[config.mk]
export PLATFORM = ihp-sg13g2
export DESIGN_NAME = mux_scan_ctrl_flat
export DESIGN_NICKNAME = d
export VERILOG_FILES = /design/src/rtl/mux_scan_ctrl_if.sv /design/src/rtl/mux_scan_ctrl.sv /design/src/flat_wrapper.sv
export SDC_FILE = /design/constraint.sdc
export NUM_CORES = 1
export LEC_CHECK = 0
export BUFFER_PORTS_ARGS = -buffer_cell sg13g2_buf_2
export CAP_MARGIN = 20
export CORE_MARGIN = 20
export CORE_UTILIZATION = 45
export CTS_CLUSTER_SIZE = 5
export DETAILED_ROUTE_END_ITERATION = 8
export GPL_ROUTABILITY_DRIVEN = 0
export GPL_TIMING_DRIVEN = 0
export PLACE_DENSITY = 0.71
export REMOVE_ABC_BUFFERS = 1
export SYNTH_ARGS = -nofsm -noshare
export SYNTH_HDL_FRONTEND = slang
export SYNTH_SLANG_ARGS = --single-unit
[constraint.sdc]
create_clock -name clk -period 1.05 [get_ports clk]
set_input_delay 0.105 -clock clk [delete_from_list [all_inputs] [get_ports clk]]
set_output_delay 0.105 -clock clk [all_outputs]
set_load 0.05 [all_outputs]
[src/rtl/mux_scan_ctrl_if.sv]
// Control/status bundle between the scan controller and its host.
// Host drives scan requests; controller returns the select lines and the aligned sample tags.
interface mux_scan_ctrl_if #(
  parameter int DWELL_W = 4
);
  logic               start;
  logic               stop;
  logic               mode;
  logic [3:0]         ch_mask;
  logic [DWELL_W-1:0] dwell;
  logic               s0;
  logic               s1;
  logic               busy;
  logic               sample_vld;
  logic [1:0]         sample_ch;
  logic               done;

  modport master (
    output start, stop, mode, ch_mask, dwell,
    input  s0, s1, busy, sample_vld, sample_ch, done
  );

  modport slave (
    input  start, stop, mode, ch_mask, dwell,
    output s0, s1, busy, sample_vld, sample_ch, done
  );
endinterface

[src/rtl/mux_scan_ctrl.sv]
// Scan controller for the pipelined 4:1 mux: steps the selects over the enabled channels
// and emits a channel tag/valid delayed by the mux latency so capture needs no bookkeeping.
module mux_scan_ctrl #(
  parameter int DWELL_W = 4,
  parameter int LAT     = 3
) (
  input  logic            clk,
  input  logic            rst_n,
  mux_scan_ctrl_if.slave  bus
);

  localparam int DRN_W = $clog2(LAT + 1);

  typedef enum logic [1:0] {IDLE, SCAN, DRAIN} state_e;

  state_e               state_q, state_d;
  logic [3:0]           mask_q, mask_d;
  logic                 mode_q, mode_d;
  logic [DWELL_W-1:0]   dwell_q, dwell_d;
  logic [DWELL_W-1:0]   cnt_q, cnt_d;
  logic [1:0]           ch_q, ch_d;
  logic                 stop_q, stop_d;
  logic [DRN_W-1:0]     drn_q, drn_d;
  logic                 done_q, done_d;
  logic                 tag_vld;
  logic [DWELL_W-1:0]   dwell_last;
  logic                 last_dwell;
  logic [LAT-1:0][2:0]  dly_q;

  // Next enabled channel in ascending order with wrap; returns c itself if it is the only one.
  function automatic logic [1:0] next_ch(input logic [3:0] m, input logic [1:0] c);
    logic [1:0] r;
    logic [1:0] k;
    r = c;
    for (int i = 3; i >= 1; i--) begin
      k = c + 2'(i);
      if (m[k]) r = k;
    end
    return r;
  endfunction

  function automatic logic is_top(input logic [3:0] m, input logic [1:0] c);
    logic top;
    top = 1'b1;
    for (int i = 0; i < 4; i++) begin
      if (i > int'(c) && m[i]) top = 1'b0;
    end
    return top;
  endfunction

  assign dwell_last = (dwell_q == '0) ? '0 : dwell_q - DWELL_W'(1);
  assign last_dwell = (cnt_q == dwell_last);

  always_comb begin
    state_d = state_q;
    mask_d  = mask_q;
    mode_d  = mode_q;
    dwell_d = dwell_q;
    cnt_d   = cnt_q;
    ch_d    = ch_q;
    stop_d  = stop_q;
    drn_d   = drn_q;
    done_d  = 1'b0;
    tag_vld = 1'b0;
    case (state_q)
      IDLE: begin
        if (bus.start) begin
          if (bus.ch_mask != 4'b0000) begin
            mask_d  = bus.ch_mask;
            mode_d  = bus.mode;
            dwell_d = bus.dwell;
            ch_d    = next_ch(bus.ch_mask, 2'd3);
            cnt_d   = '0;
            stop_d  = 1'b0;
            state_d = SCAN;
          end else begin
            done_d = 1'b1;
          end
        end
      end
      SCAN: begin
        stop_d = stop_q | bus.stop;
        if (last_dwell) begin
          tag_vld = 1'b1;
          cnt_d   = '0;
          // Abort or end of a single sweep leaves the select on the channel just sampled.
          if (stop_q || bus.stop || (!mode_q && is_top(mask_q, ch_q))) begin
            drn_d   = '0;
            state_d = DRAIN;
          end else begin
            ch_d = next_ch(mask_q, ch_q);
          end
        end else begin
          cnt_d = cnt_q + DWELL_W'(1);
        end
      end
      DRAIN: begin
        if (drn_q == DRN_W'(LAT - 1)) begin
          done_d  = 1'b1;
          state_d = IDLE;
        end else begin
          drn_d = drn_q + DRN_W'(1);
        end
      end
      default: state_d = IDLE;
    endcase
  end

  always_ff @(posedge clk or negedge rst_n) begin
    if (!rst_n) begin
      state_q <= IDLE;
      mask_q  <= '0;
      mode_q  <= 1'b0;
      dwell_q <= '0;
      cnt_q   <= '0;
      ch_q    <= '0;
      stop_q  <= 1'b0;
      drn_q   <= '0;
      done_q  <= 1'b0;
      dly_q   <= '0;
    end else begin
      state_q  <= state_d;
      mask_q   <= mask_d;
      mode_q   <= mode_d;
      dwell_q  <= dwell_d;
      cnt_q    <= cnt_d;
      ch_q     <= ch_d;
      stop_q   <= stop_d;
      drn_q    <= drn_d;
      done_q   <= done_d;
      // Tag pipeline mirrors the mux latency.
      dly_q[0] <= {tag_vld, ch_q};
      for (int i = 1; i < LAT; i++) begin
        dly_q[i] <= dly_q[i-1];
      end
    end
  end

  assign bus.s0         = ch_q[1];
  assign bus.s1         = ch_q[0];
  assign bus.busy       = (state_q != IDLE);
  assign bus.done       = done_q;
  assign bus.sample_vld = dly_q[LAT-1][2];
  assign bus.sample_ch  = dly_q[LAT-1][1:0];

endmodule
[src/flat_wrapper.sv]
// flat-port wrapper written by rule: the top's interface ports become plain ports
module mux_scan_ctrl_flat 
#(
  parameter int DWELL_W = 4,
  parameter int LAT     = 3
)
  (clk, rst_n, bus_start, bus_stop, bus_mode, bus_ch_mask, bus_dwell, bus_s0, bus_s1, bus_busy, bus_sample_vld, bus_sample_ch, bus_done);
  mux_scan_ctrl_if #(.DWELL_W(DWELL_W)) bus_i ();
  input  logic clk;
  input  logic rst_n;
  input wire logic [$bits(bus_i.start)-1:0] bus_start;
  input wire logic [$bits(bus_i.stop)-1:0] bus_stop;
  input wire logic [$bits(bus_i.mode)-1:0] bus_mode;
  input wire logic [$bits(bus_i.ch_mask)-1:0] bus_ch_mask;
  input wire logic [$bits(bus_i.dwell)-1:0] bus_dwell;
  output wire logic [$bits(bus_i.s0)-1:0] bus_s0;
  output wire logic [$bits(bus_i.s1)-1:0] bus_s1;
  output wire logic [$bits(bus_i.busy)-1:0] bus_busy;
  output wire logic [$bits(bus_i.sample_vld)-1:0] bus_sample_vld;
  output wire logic [$bits(bus_i.sample_ch)-1:0] bus_sample_ch;
  output wire logic [$bits(bus_i.done)-1:0] bus_done;
  assign bus_i.start = bus_start;
  assign bus_i.stop = bus_stop;
  assign bus_i.mode = bus_mode;
  assign bus_i.ch_mask = bus_ch_mask;
  assign bus_i.dwell = bus_dwell;
  assign bus_s0 = bus_i.s0;
  assign bus_s1 = bus_i.s1;
  assign bus_busy = bus_i.busy;
  assign bus_sample_vld = bus_i.sample_vld;
  assign bus_sample_ch = bus_i.sample_ch;
  assign bus_done = bus_i.done;
  mux_scan_ctrl #(.DWELL_W(DWELL_W), .LAT(LAT)) u_core (.clk(clk), .rst_n(rst_n), .bus(bus_i));
endmodule
==> flow_summary.ini, run 1 <==
[run_status]
status = finished, violations left
violations = negative setup slack

[worst_setup_path]
timing_worst_setup_path_type = flip-flop to flip-flop
reg2reg_slack_ns = -0.13
crit_arrival_ns = 1.28
start_kind = flip-flop
crit_required_ns = 1.15
worst-path-max-fanout = 7
end_kind = flip-flop

[clocking]
clk_latency_ns = 0.22
cts-htree-levels = 3
cts-hold-fix-buffers = 0
cts_tree = done
path_clk_slew_ns = 0.04
cts_sinks = 30
numCtsBuffers = 9
cts_root_buf = buf_4
cts_buffer_depth = 2

[floorplan]
core_area_um2 = 5950
tap_cells = 0
rows = 20
die_area_um2 = 14100
die_h_um = 119
die_w_um = 119
initial_utilization_pct = 47.1
io_pins = 20

[synth]
synthTopCellsByArea = dfrbpq_1 52%, mux2_1 5.8%, o21ai_1 5.2%
yosysSeqAreaShare_pct = 52.5
avgSynthCellArea_um2 = 17.4
syn_area_um2 = 2800
yosys.area.top_type_share_pct = 52.5
syn_inst = 161
synth.distinct_cells = 28
yosysWarnings = 1
ys_seq_elements = 30
ys.flop_type = dfrbpq_1
synth_top_cell_by_area = dfrbpq_1

[drt]
wl_metal3_um = 1990
vias = 1280
drt_iter0_markers = 74
first_pass_iters = 4
wl_metal4_um = 131
drc = 0
postRouteAntennaNets = 0
routed_wl_um = 4960
wl_per_cell_um = 23.4
detail_route.vias_per_cell = 6.04
metal2Wirelength_um = 2840

[sta]
period_share_pct = 112
setup_viol = 11
fanout_violations = 0
skew_ns = 0.00426
slew_violations = 0
relSlewSlack_pct = 84.0
worstMarginPinSlew_ns = 0.401
grt_setup_unrepaired = true
finalCriticalPeriod_ns = 1.18
whs_ns = 0.0797
max_freq_mhz = 849
hold_viol = 0
finalWorstSetupSlack_ns = -0.127

[cells_and_area]
nets = 225
areaGrowthSynthToFinish_pct = 17.4
final_layout_size_suffix_gt1_share_pct = 22.6
nFillCells = 337
diodes = 0

[power]
p_leak_nw = 183
ir_drop_mv = 9.02
power_density_nw_per_um2 = 1500

[global_routing]
grt_max_degree = 9
antenna_found_initial = 0
grt_overflow = 0
grt_pass1_wl_um = 8080
grt_pass1_vias = 1278
grt_usage_pct = 5.26

[placement]
dpl.hpwl_um = 3780
pre_cts_ws_ns = -0.286
port_buffers = 19

[hold_path]
holdCritPathClass = input pin to flip-flop

[flow_run]
max_cap_viol_count = 0
cells in the final DEF (no fill, tap or decap):
master / Yosys / final
a21o_1: 8 / 8
a21oi_1: 10 / 9
a21oi_2: 0 / 1
a221oi_1: 4 / 4
a22oi_1: 3 / 3
and2_1: 1 / 1
buf_1: 3 / 22
buf_2: 2 / 23
buf_4: 0 / 10
buf_8: 2 / 1
dfrbpq_1: 30 / 23
dfrbpq_2: 0 / 7
inv_1: 10 / 11
inv_2: 0 / 1
mux2_1: 9 / 9
nand2_1: 14 / 14
nand2b_1: 7 / 7
nand3_1: 3 / 3
nand3b_1: 2 / 2
nor2_1: 8 / 6
nor2_2: 0 / 2
nor2b_1: 9 / 9
nor2b_2: 1 / 1
nor3_1: 5 / 5
nor3_2: 1 / 1
nor4_1: 1 / 1
o21ai_1: 16 / 16
or2_1: 4 / 4
or2_2: 1 / 1
or3_1: 1 / 1
or4_1: 1 / 1
xnor2_1: 1 / 1
xor2_1: 4 / 4
registers in the layout, indices dropped and copies added, names as in the netlist:
name and flops:
u_core.drn_q 2, u_core.dly_q 6, u_core.ch_q 2, u_core.bus.sample_vld 1, u_core.stop_q 1, u_core.bus.done 1, u_core.cnt_q 4, u_core.mode_q 1
u_core.bus.sample_ch 2, u_core.dwell_q 4, u_core.state_q 2, u_core.mask_q 4
stage by stage:
| step | setup TNS (ns) | instances | instance area [um2] | power, W | utilization, % |
|---|---|---|---|---|---|
| final | -0.727 | 212 | 3290 | 0.00494 | 55.3 |
| after global routing | -1.67 | 212 | 3290 | 0.00522 | 55.3 |
| after CTS | -0.803 | 207 | 3240 | 0.00489 | 54.5 |
| after detailed placement | -2.30 | 187 | 2990 | 0.00413 | 50.2 |
| after global placement | -1.16 | 173 | 2890 | 0.00395 | 48.5 |
| after floorplan | -0.389 | 154 | 2710 | 0.00366 | - |
metal layers:
layer,vias up,part of all wire (%),global-route usage (%)
Metal5,-,0,0
Metal1,678,-,-
Metal3,31,40,7.70
Metal2,571,57,14.2
Metal4,0,2.6,0
timing repair:
item / CTS / global route
pin swaps: 7 / 2
gates resized for setup: 14 / 4
setup buffers: 10 / 5
setup endpoints to repair: 12 / 11
layout make-up:
cell class,count,area [um2],share of cell area [%]
Sequential cell,30,1480,45.1
Multi-Input combinational cell,114,1200,36.6
Timing Repair Buffer,47,406,12.4
Clock buffer,9,131,3.97
Inverter,10,56.2,1.71
Clock inverter,2,10.9,0.331
cells in the mapped netlist, types with 5 or more instances:
| cell | number |
|---|---|
| nor3_1 | 5 |
| a21oi_1 | 10 |
| dfrbpq_1 | 30 |
| inv_1 | 10 |
| nor2b_1 | 9 |
| o21ai_1 | 16 |
| a21o_1 | 8 |
| nand2_1 | 14 |
| nor2_1 | 8 |
| nand2b_1 | 7 |
| mux2_1 | 9 |
path summary, 6_finish.rpt:
check | cells past startpoint | end | from
worst max-delay path | 6 | u_core.ch_q[0] | u_core.dwell_q[0]
worst max register to register | 6 | u_core.ch_q[0] | u_core.dwell_q[0]
worst min register to register | 0 | u_core.bus.sample_vld | u_core.dly_q[5]
min in group asynchronous | 2 | u_core.cnt_q[2] | rst_n
max in group asynchronous | 3 | u_core.bus.sample_ch[1] | rst_n
worst min-delay path | 2 | u_core.mode_q | bus_mode
report_power, final:
part	total (W)	internal (W)	switching [W]
registers	0.00255	0.00227	0.000279
clock network	0.000583	0.000318	0.000264
logic	0.00181	0.000859	0.000948
cell families (layout without fill, tap and decap cells):
family / Yosys count / in the layout / synth area share (%)
flip-flops: 30 / 30 / 52.5
multiplexers: 9 / 9 / 5.83
AO/OA/AOI/OAI: 41 / 41 / 15.3
XOR/XNOR: 5 / 5 / 2.59
AND/OR/NAND/NOR: 59 / 59 / 18.8
buffers and inverters: 17 / 68 / 5.05
worst max-delay path, stage by stage (launching register included):
cell      delay, ns
dfrbpq_2       0.21
nor2_2         0.07
mux2_1         0.18
xor2_1         0.12
nor3_2         0.18
o21ai_1        0.14
mux2_1         0.16
Note: power is estimated with default switching activity, not from simulation.
==> inputs of run 2 (changes only) <==
--- a/config.mk
+++ b/config.mk
@@ -7,7 +7,6 @@
 export LEC_CHECK = 0
 export BUFFER_PORTS_ARGS = -buffer_cell sg13g2_buf_2
 export CAP_MARGIN = 20
-export CORE_MARGIN = 20
 export CORE_UTILIZATION = 45
 export CTS_CLUSTER_SIZE = 5
 export DETAILED_ROUTE_END_ITERATION = 8
==> flow_summary.ini, run 2 (same netlist as run 1, synthesis figures left out) <==
[drt]
vias = 1248
wl_metal3_um = 1980
top_layer = Metal4
wl_metal4_um = 116
metal2Wirelength_um = 2540
detail_route.vias_per_cell = 6.12
wl_per_cell_um = 22.7
drc = 0
first_pass_iters = 4
postRouteAntennaNets = 0
drt_iter0_markers = 55
routed_wl_um = 4640

[floorplan]
rows = 20
core_area_um2 = 5910
initial_utilization_pct = 47.4
die_h_um = 114
tap_cells = 0
die_area_um2 = 13000
io_pins = 20
die_w_um = 114

[global_routing]
grt_usage_pct = 5.35
grt_overflow = 0
grt_pass1_vias = 1265
grt_pass1_wl_um = 7420
grt_max_degree = 9
antenna_found_initial = 0

[worst_setup_path]
crit_required_ns = 1.15
worst-path-max-fanout = 7
timing_worst_setup_path_type = flip-flop to flip-flop
crit_arrival_ns = 1.29
worstReg2RegEnd = u_core.ch_q[1]
reg2reg_slack_ns = -0.14
cp_slowest_cell = dfrbpq_2
worst_r2r_path_depth = 6
path_cells = nor2_2, mux2_1, xor2_1, nor3_2, o21ai_1, mux2_1
cpPeakStageDelay_ns = 0.22
start_kind = flip-flop
end_kind = flip-flop
reg2reg_from = u_core.dwell_q[1]
critPathMostFrequentCell = mux2_1

[sta]
worstMarginPinSlew_ns = 0.358
skew_ns = 0.00364
setup_viol = 11
slew_violations = 0
grt_setup_unrepaired = true
hold_viol = 0
relSlewSlack_pct = 85.7
finalCriticalPeriod_ns = 1.19
fanout_violations = 0
finalWorstSetupSlack_ns = -0.138
period_share_pct = 113
max_freq_mhz = 842

[run_status]
status = finished, violations left
violations = negative setup slack

[clocking]
cts_root_buf = buf_4
cts_tree = done
clk_latency_ns = 0.22
cts-hold-fix-buffers = 0
cts_sinks = 30
path_clk_slew_ns = 0.04
cts_buffer_depth = 2
cts-htree-levels = 3
numCtsBuffers = 9

[flow_run]
max_cap_viol_count = 0

[hold_path]
min-delay-start = bus_ch_mask[2]
worstHoldPathCells = 3
hold_end = u_core.mask_q[2]
holdCritPathClass = input pin to flip-flop

[cells_and_area]
final_common_cell = dfrbpq_1
top_register = u_core.dly_q
nets = 217
diodes = 0
areaGrowthSynthToFinish_pct = 15.0
largest_reg_flops = 6
final_cell_mix = 23 x dfrbpq_1, 20 x buf_2, 17 x buf_1
final_layout_size_suffix_gt1_share_pct = 21.6
design_area_um2 = 3220

[power]
ir_drop_mv = 6.45
power_density_nw_per_um2 = 1510
p_leak_nw = 185

[placement]
pre_cts_ws_ns = -0.245
port_buffers = 19
dpl.hpwl_um = 3510
place_area_um2 = 2980
run 2: cell count changes in the layout (fill, tap and decap cells not counted), sizes merged:
| cell | before | now |
|---|---|---|
| buf | 56 | 48 |
run 2: where the power goes:
| part | total (W) | switching [W] | internal [W] |
|---|---|---|---|
| Clock | 0.000578 | 0.000260 | 0.000318 |
| Combinational | 0.00171 | 0.000892 | 0.000815 |
| Sequential | 0.00257 | 0.000299 | 0.00227 |
run 2: layer usage:
layer | track usage, % | vias to the layer above
Metal5 | 0 | -
Metal4 | 0 | 0
Metal3 | 8.16 | 30
Metal2 | 13.9 | 557
Metal1 | - | 661
run 2: repair_timing:
item	CTS	global route
endpoints found under the setup margin	11	11
pin swaps	9	7
gates resized for setup	14	1
endpoints found under the hold margin	0	0
setup buffers	8	4
run 2: final cells by class:
| class | count | area [um2] |
|---|---|---|
| clock inverters | 2 | 10.9 |
| fillers | 334 | 2690 |
| inverters | 10 | 54.4 |
| clock buffers | 9 | 131 |
| flip-flops and latches | 30 | 1480 |
| multi-input cells | 114 | 1200 |
| repair buffers | 39 | 343 |
run 2: worst max path at each step:
stage,start,to,slack (ns),depth (start not counted)
after floorplan,u_core.state_q[0],u_core.ch_q[0],-0.15,5
after global placement,bus_ch_mask[2],u_core.ch_q[0],-0.18,7
after detailed placement,u_core.ch_q[0],u_core.ch_q[1],-0.24,8
after CTS,u_core.dwell_q[1],u_core.state_q[1],-0.13,6
after global routing,u_core.dwell_q[3],u_core.state_q[1],-0.21,6
final,u_core.dwell_q[1],u_core.ch_q[1],-0.14,6
run 2: stage by stage:
step	instances	hold slack (ns)	power, W	util (%)	TNS (ns)
after floorplan	154	0.184	0.00366	-	-0.389
after global placement	173	0.184	0.00394	48.8	-1.35
after detailed placement	186	0.184	0.00410	50.4	-2.12
after CTS	202	0.0678	0.00483	54.2	-0.679
after global routing	204	0.0586	0.00513	54.5	-1.59
final	204	0.0748	0.00486	54.5	-0.718
run 2: worst max-delay path, delay by kind of cell, from the launching register on:
kind                      cells  cell delay, ns
AOI/OAI and AO/OA             1            0.14
xor gates and xnor gates      1            0.11
DFF                           1            0.22
muxes                         2            0.35
and+or+nand+nor               2            0.24
==> inputs of run 3 (changes only) <==
--- a/config.mk
+++ b/config.mk
@@ -7,12 +7,12 @@
 export LEC_CHECK = 0
 export BUFFER_PORTS_ARGS = -buffer_cell sg13g2_buf_2
 export CAP_MARGIN = 20
-export CORE_UTILIZATION = 45
+export CORE_UTILIZATION = 52
 export CTS_CLUSTER_SIZE = 5
 export DETAILED_ROUTE_END_ITERATION = 8
 export GPL_ROUTABILITY_DRIVEN = 0
 export GPL_TIMING_DRIVEN = 0
-export PLACE_DENSITY = 0.71
+export PLACE_DENSITY = 0.8
 export REMOVE_ABC_BUFFERS = 1
 export SYNTH_ARGS = -nofsm -noshare
 export SYNTH_HDL_FRONTEND = slang
==> flow_summary.ini, run 3 (same netlist as run 1, synthesis figures left out) <==
[clocking]
cts_buffer_depth = 2
numCtsBuffers = 9
path_clk_slew_ns = 0.04
cts_root_buf = buf_4
cts_tree = done
clk_latency_ns = 0.21
cts_sinks = 30
cts-htree-levels = 3

[worst_setup_path]
end_kind = flip-flop
path_cells = nor2_2, mux2_1, xor2_1, nor3_2, nor2b_2, a21o_1
timing_worst_setup_path_type = flip-flop to flip-flop
reg2reg_slack_ns = -0.15
cpPeakStageDelay_ns = 0.22
crit_buf_inv = 0
worst-path-stages = 6
crit_required_ns = 1.15
reg2reg_from = u_core.dwell_q[0]
cp_top_family = simple AND/OR/NAND/NOR gates
worstReg2RegEnd = u_core.state_q[1]
crit_start = u_core.dwell_q[0]
worst_r2r_path_depth = 6
worst-path-max-fanout = 6
crit_end = u_core.state_q[1]
cp_slowest_cell = dfrbpq_2
crit_arrival_ns = 1.29
start_kind = flip-flop

[cells_and_area]
diodes = 0
areaGrowthSynthToFinish_pct = 16.8
nFillCells = 269
stdcell_count = 209
final_layout_size_suffix_gt1_share_pct = 22.0
nets = 222
final_common_cell = dfrbpq_1
final_cell_mix = 23 x dfrbpq_1, 22 x buf_2, 20 x buf_1
largest_reg_flops = 6
top_register = u_core.dly_q

[run_status]
status = finished, violations left
violations = negative setup slack

[floorplan]
tap_cells = 0
die_w_um = 108
initial_utilization_pct = 53.5
die_area_um2 = 11800
rows = 19
core_area_um2 = 5240
io_pins = 20
die_h_um = 108

[global_routing]
grtUsagemetal3_pct = 7.94
grt_max_degree = 9
grt_pass1_vias = 1248
antenna_found_initial = 0
grt_util_metal2_pct = 17.4
grt_usage_pct = 6.05
grt.busiest_layer = Metal2
grtUsagemetal4_pct = 0.163
grt_pass1_wl_um = 7960
grt_overflow = 0

[sta]
slew_violations = 0
setup_viol = 11
hold_viol = 0
skew_ns = 0.00576
finalWorstSetupSlack_ns = -0.146
finalCriticalPeriod_ns = 1.20
grt_setup_unrepaired = true
max_freq_mhz = 836
fanout_violations = 0
period_share_pct = 114
worstMarginPinSlew_ns = 0.302
relSlewSlack_pct = 88.0
setup_tns_ns = -0.951

[hold_path]
worstHoldPathCells = 2
holdCritPathClass = input pin to flip-flop
min-delay-start = bus_dwell[0]

[drt]
wl_per_cell_um = 23.4
drt_iter0_markers = 67
postRouteAntennaNets = 0
vias = 1282
drc = 0
detail_route.vias_per_cell = 6.13
first_pass_iters = 4
routed_wl_um = 4890

[placement]
dpl.hpwl_um = 3570
port_buffers = 19
dp_cells = 186

[power]
power.total_w = 0.00495
p_leak_nw = 142
ir_drop_mv = 8.27
power_density_nw_per_um2 = 1510

[flow_run]
max_cap_viol_count = 0
run 3: layout make-up:
| class | count | area, um2 | area share, % |
|---|---|---|---|
| multi-input combinational | 114 | 1200 | 36.7 |
| clock buffer | 9 | 131 | 3.99 |
| clock inverter | 2 | 10.9 | 0.333 |
| sequential | 30 | 1480 | 45.3 |
| inverter | 10 | 54.4 | 1.66 |
| timing repair buffer | 44 | 392 | 12.0 |
run 3: layer usage:
layer   vias to the layer above  wire (um)
Metal5                        -          0
Metal4                        0        142
Metal3                       29       1850
Metal2                      581       2910
Metal1                      672          -
run 3: stage by stage:
stage	hold WS [ns]	cell area, um2	setup WS [ns]	util, %
finish	0.0825	3270	-0.146	62.4
global route	0.0706	3270	-0.215	62.4
CTS	0.0753	3250	-0.0933	62.0
detailed placement	0.186	2980	-0.240	56.9
global placement	0.184	2890	-0.158	55.1
floorplan	0.184	2710	-0.150	-
run 3: how the worst min path moves through the flow:
stage,endpoint,slack [ns]
floorplan,u_core.bus.sample_ch[0],0.18
global placement,u_core.bus.sample_ch[0],0.18
detailed placement,u_core.bus.sample_vld,0.19
CTS,u_core.mask_q[2],0.08
global route,u_core.dwell_q[0],0.07
finish,u_core.dwell_q[0],0.08
run 3: power breakdown:
group	switching (W)	internal [W]
sequential	0.000312	0.00228
combinational	0.000919	0.000864
clock	0.000259	0.000318
total	0.00149	0.00346
run 3: repair_timing:
item,CTS,global route
pin swaps,4,4
gates resized for setup,15,2
hold buffers,0,0
gates cloned,0,0
setup buffers,11,3
setup endpoints to repair,11,11
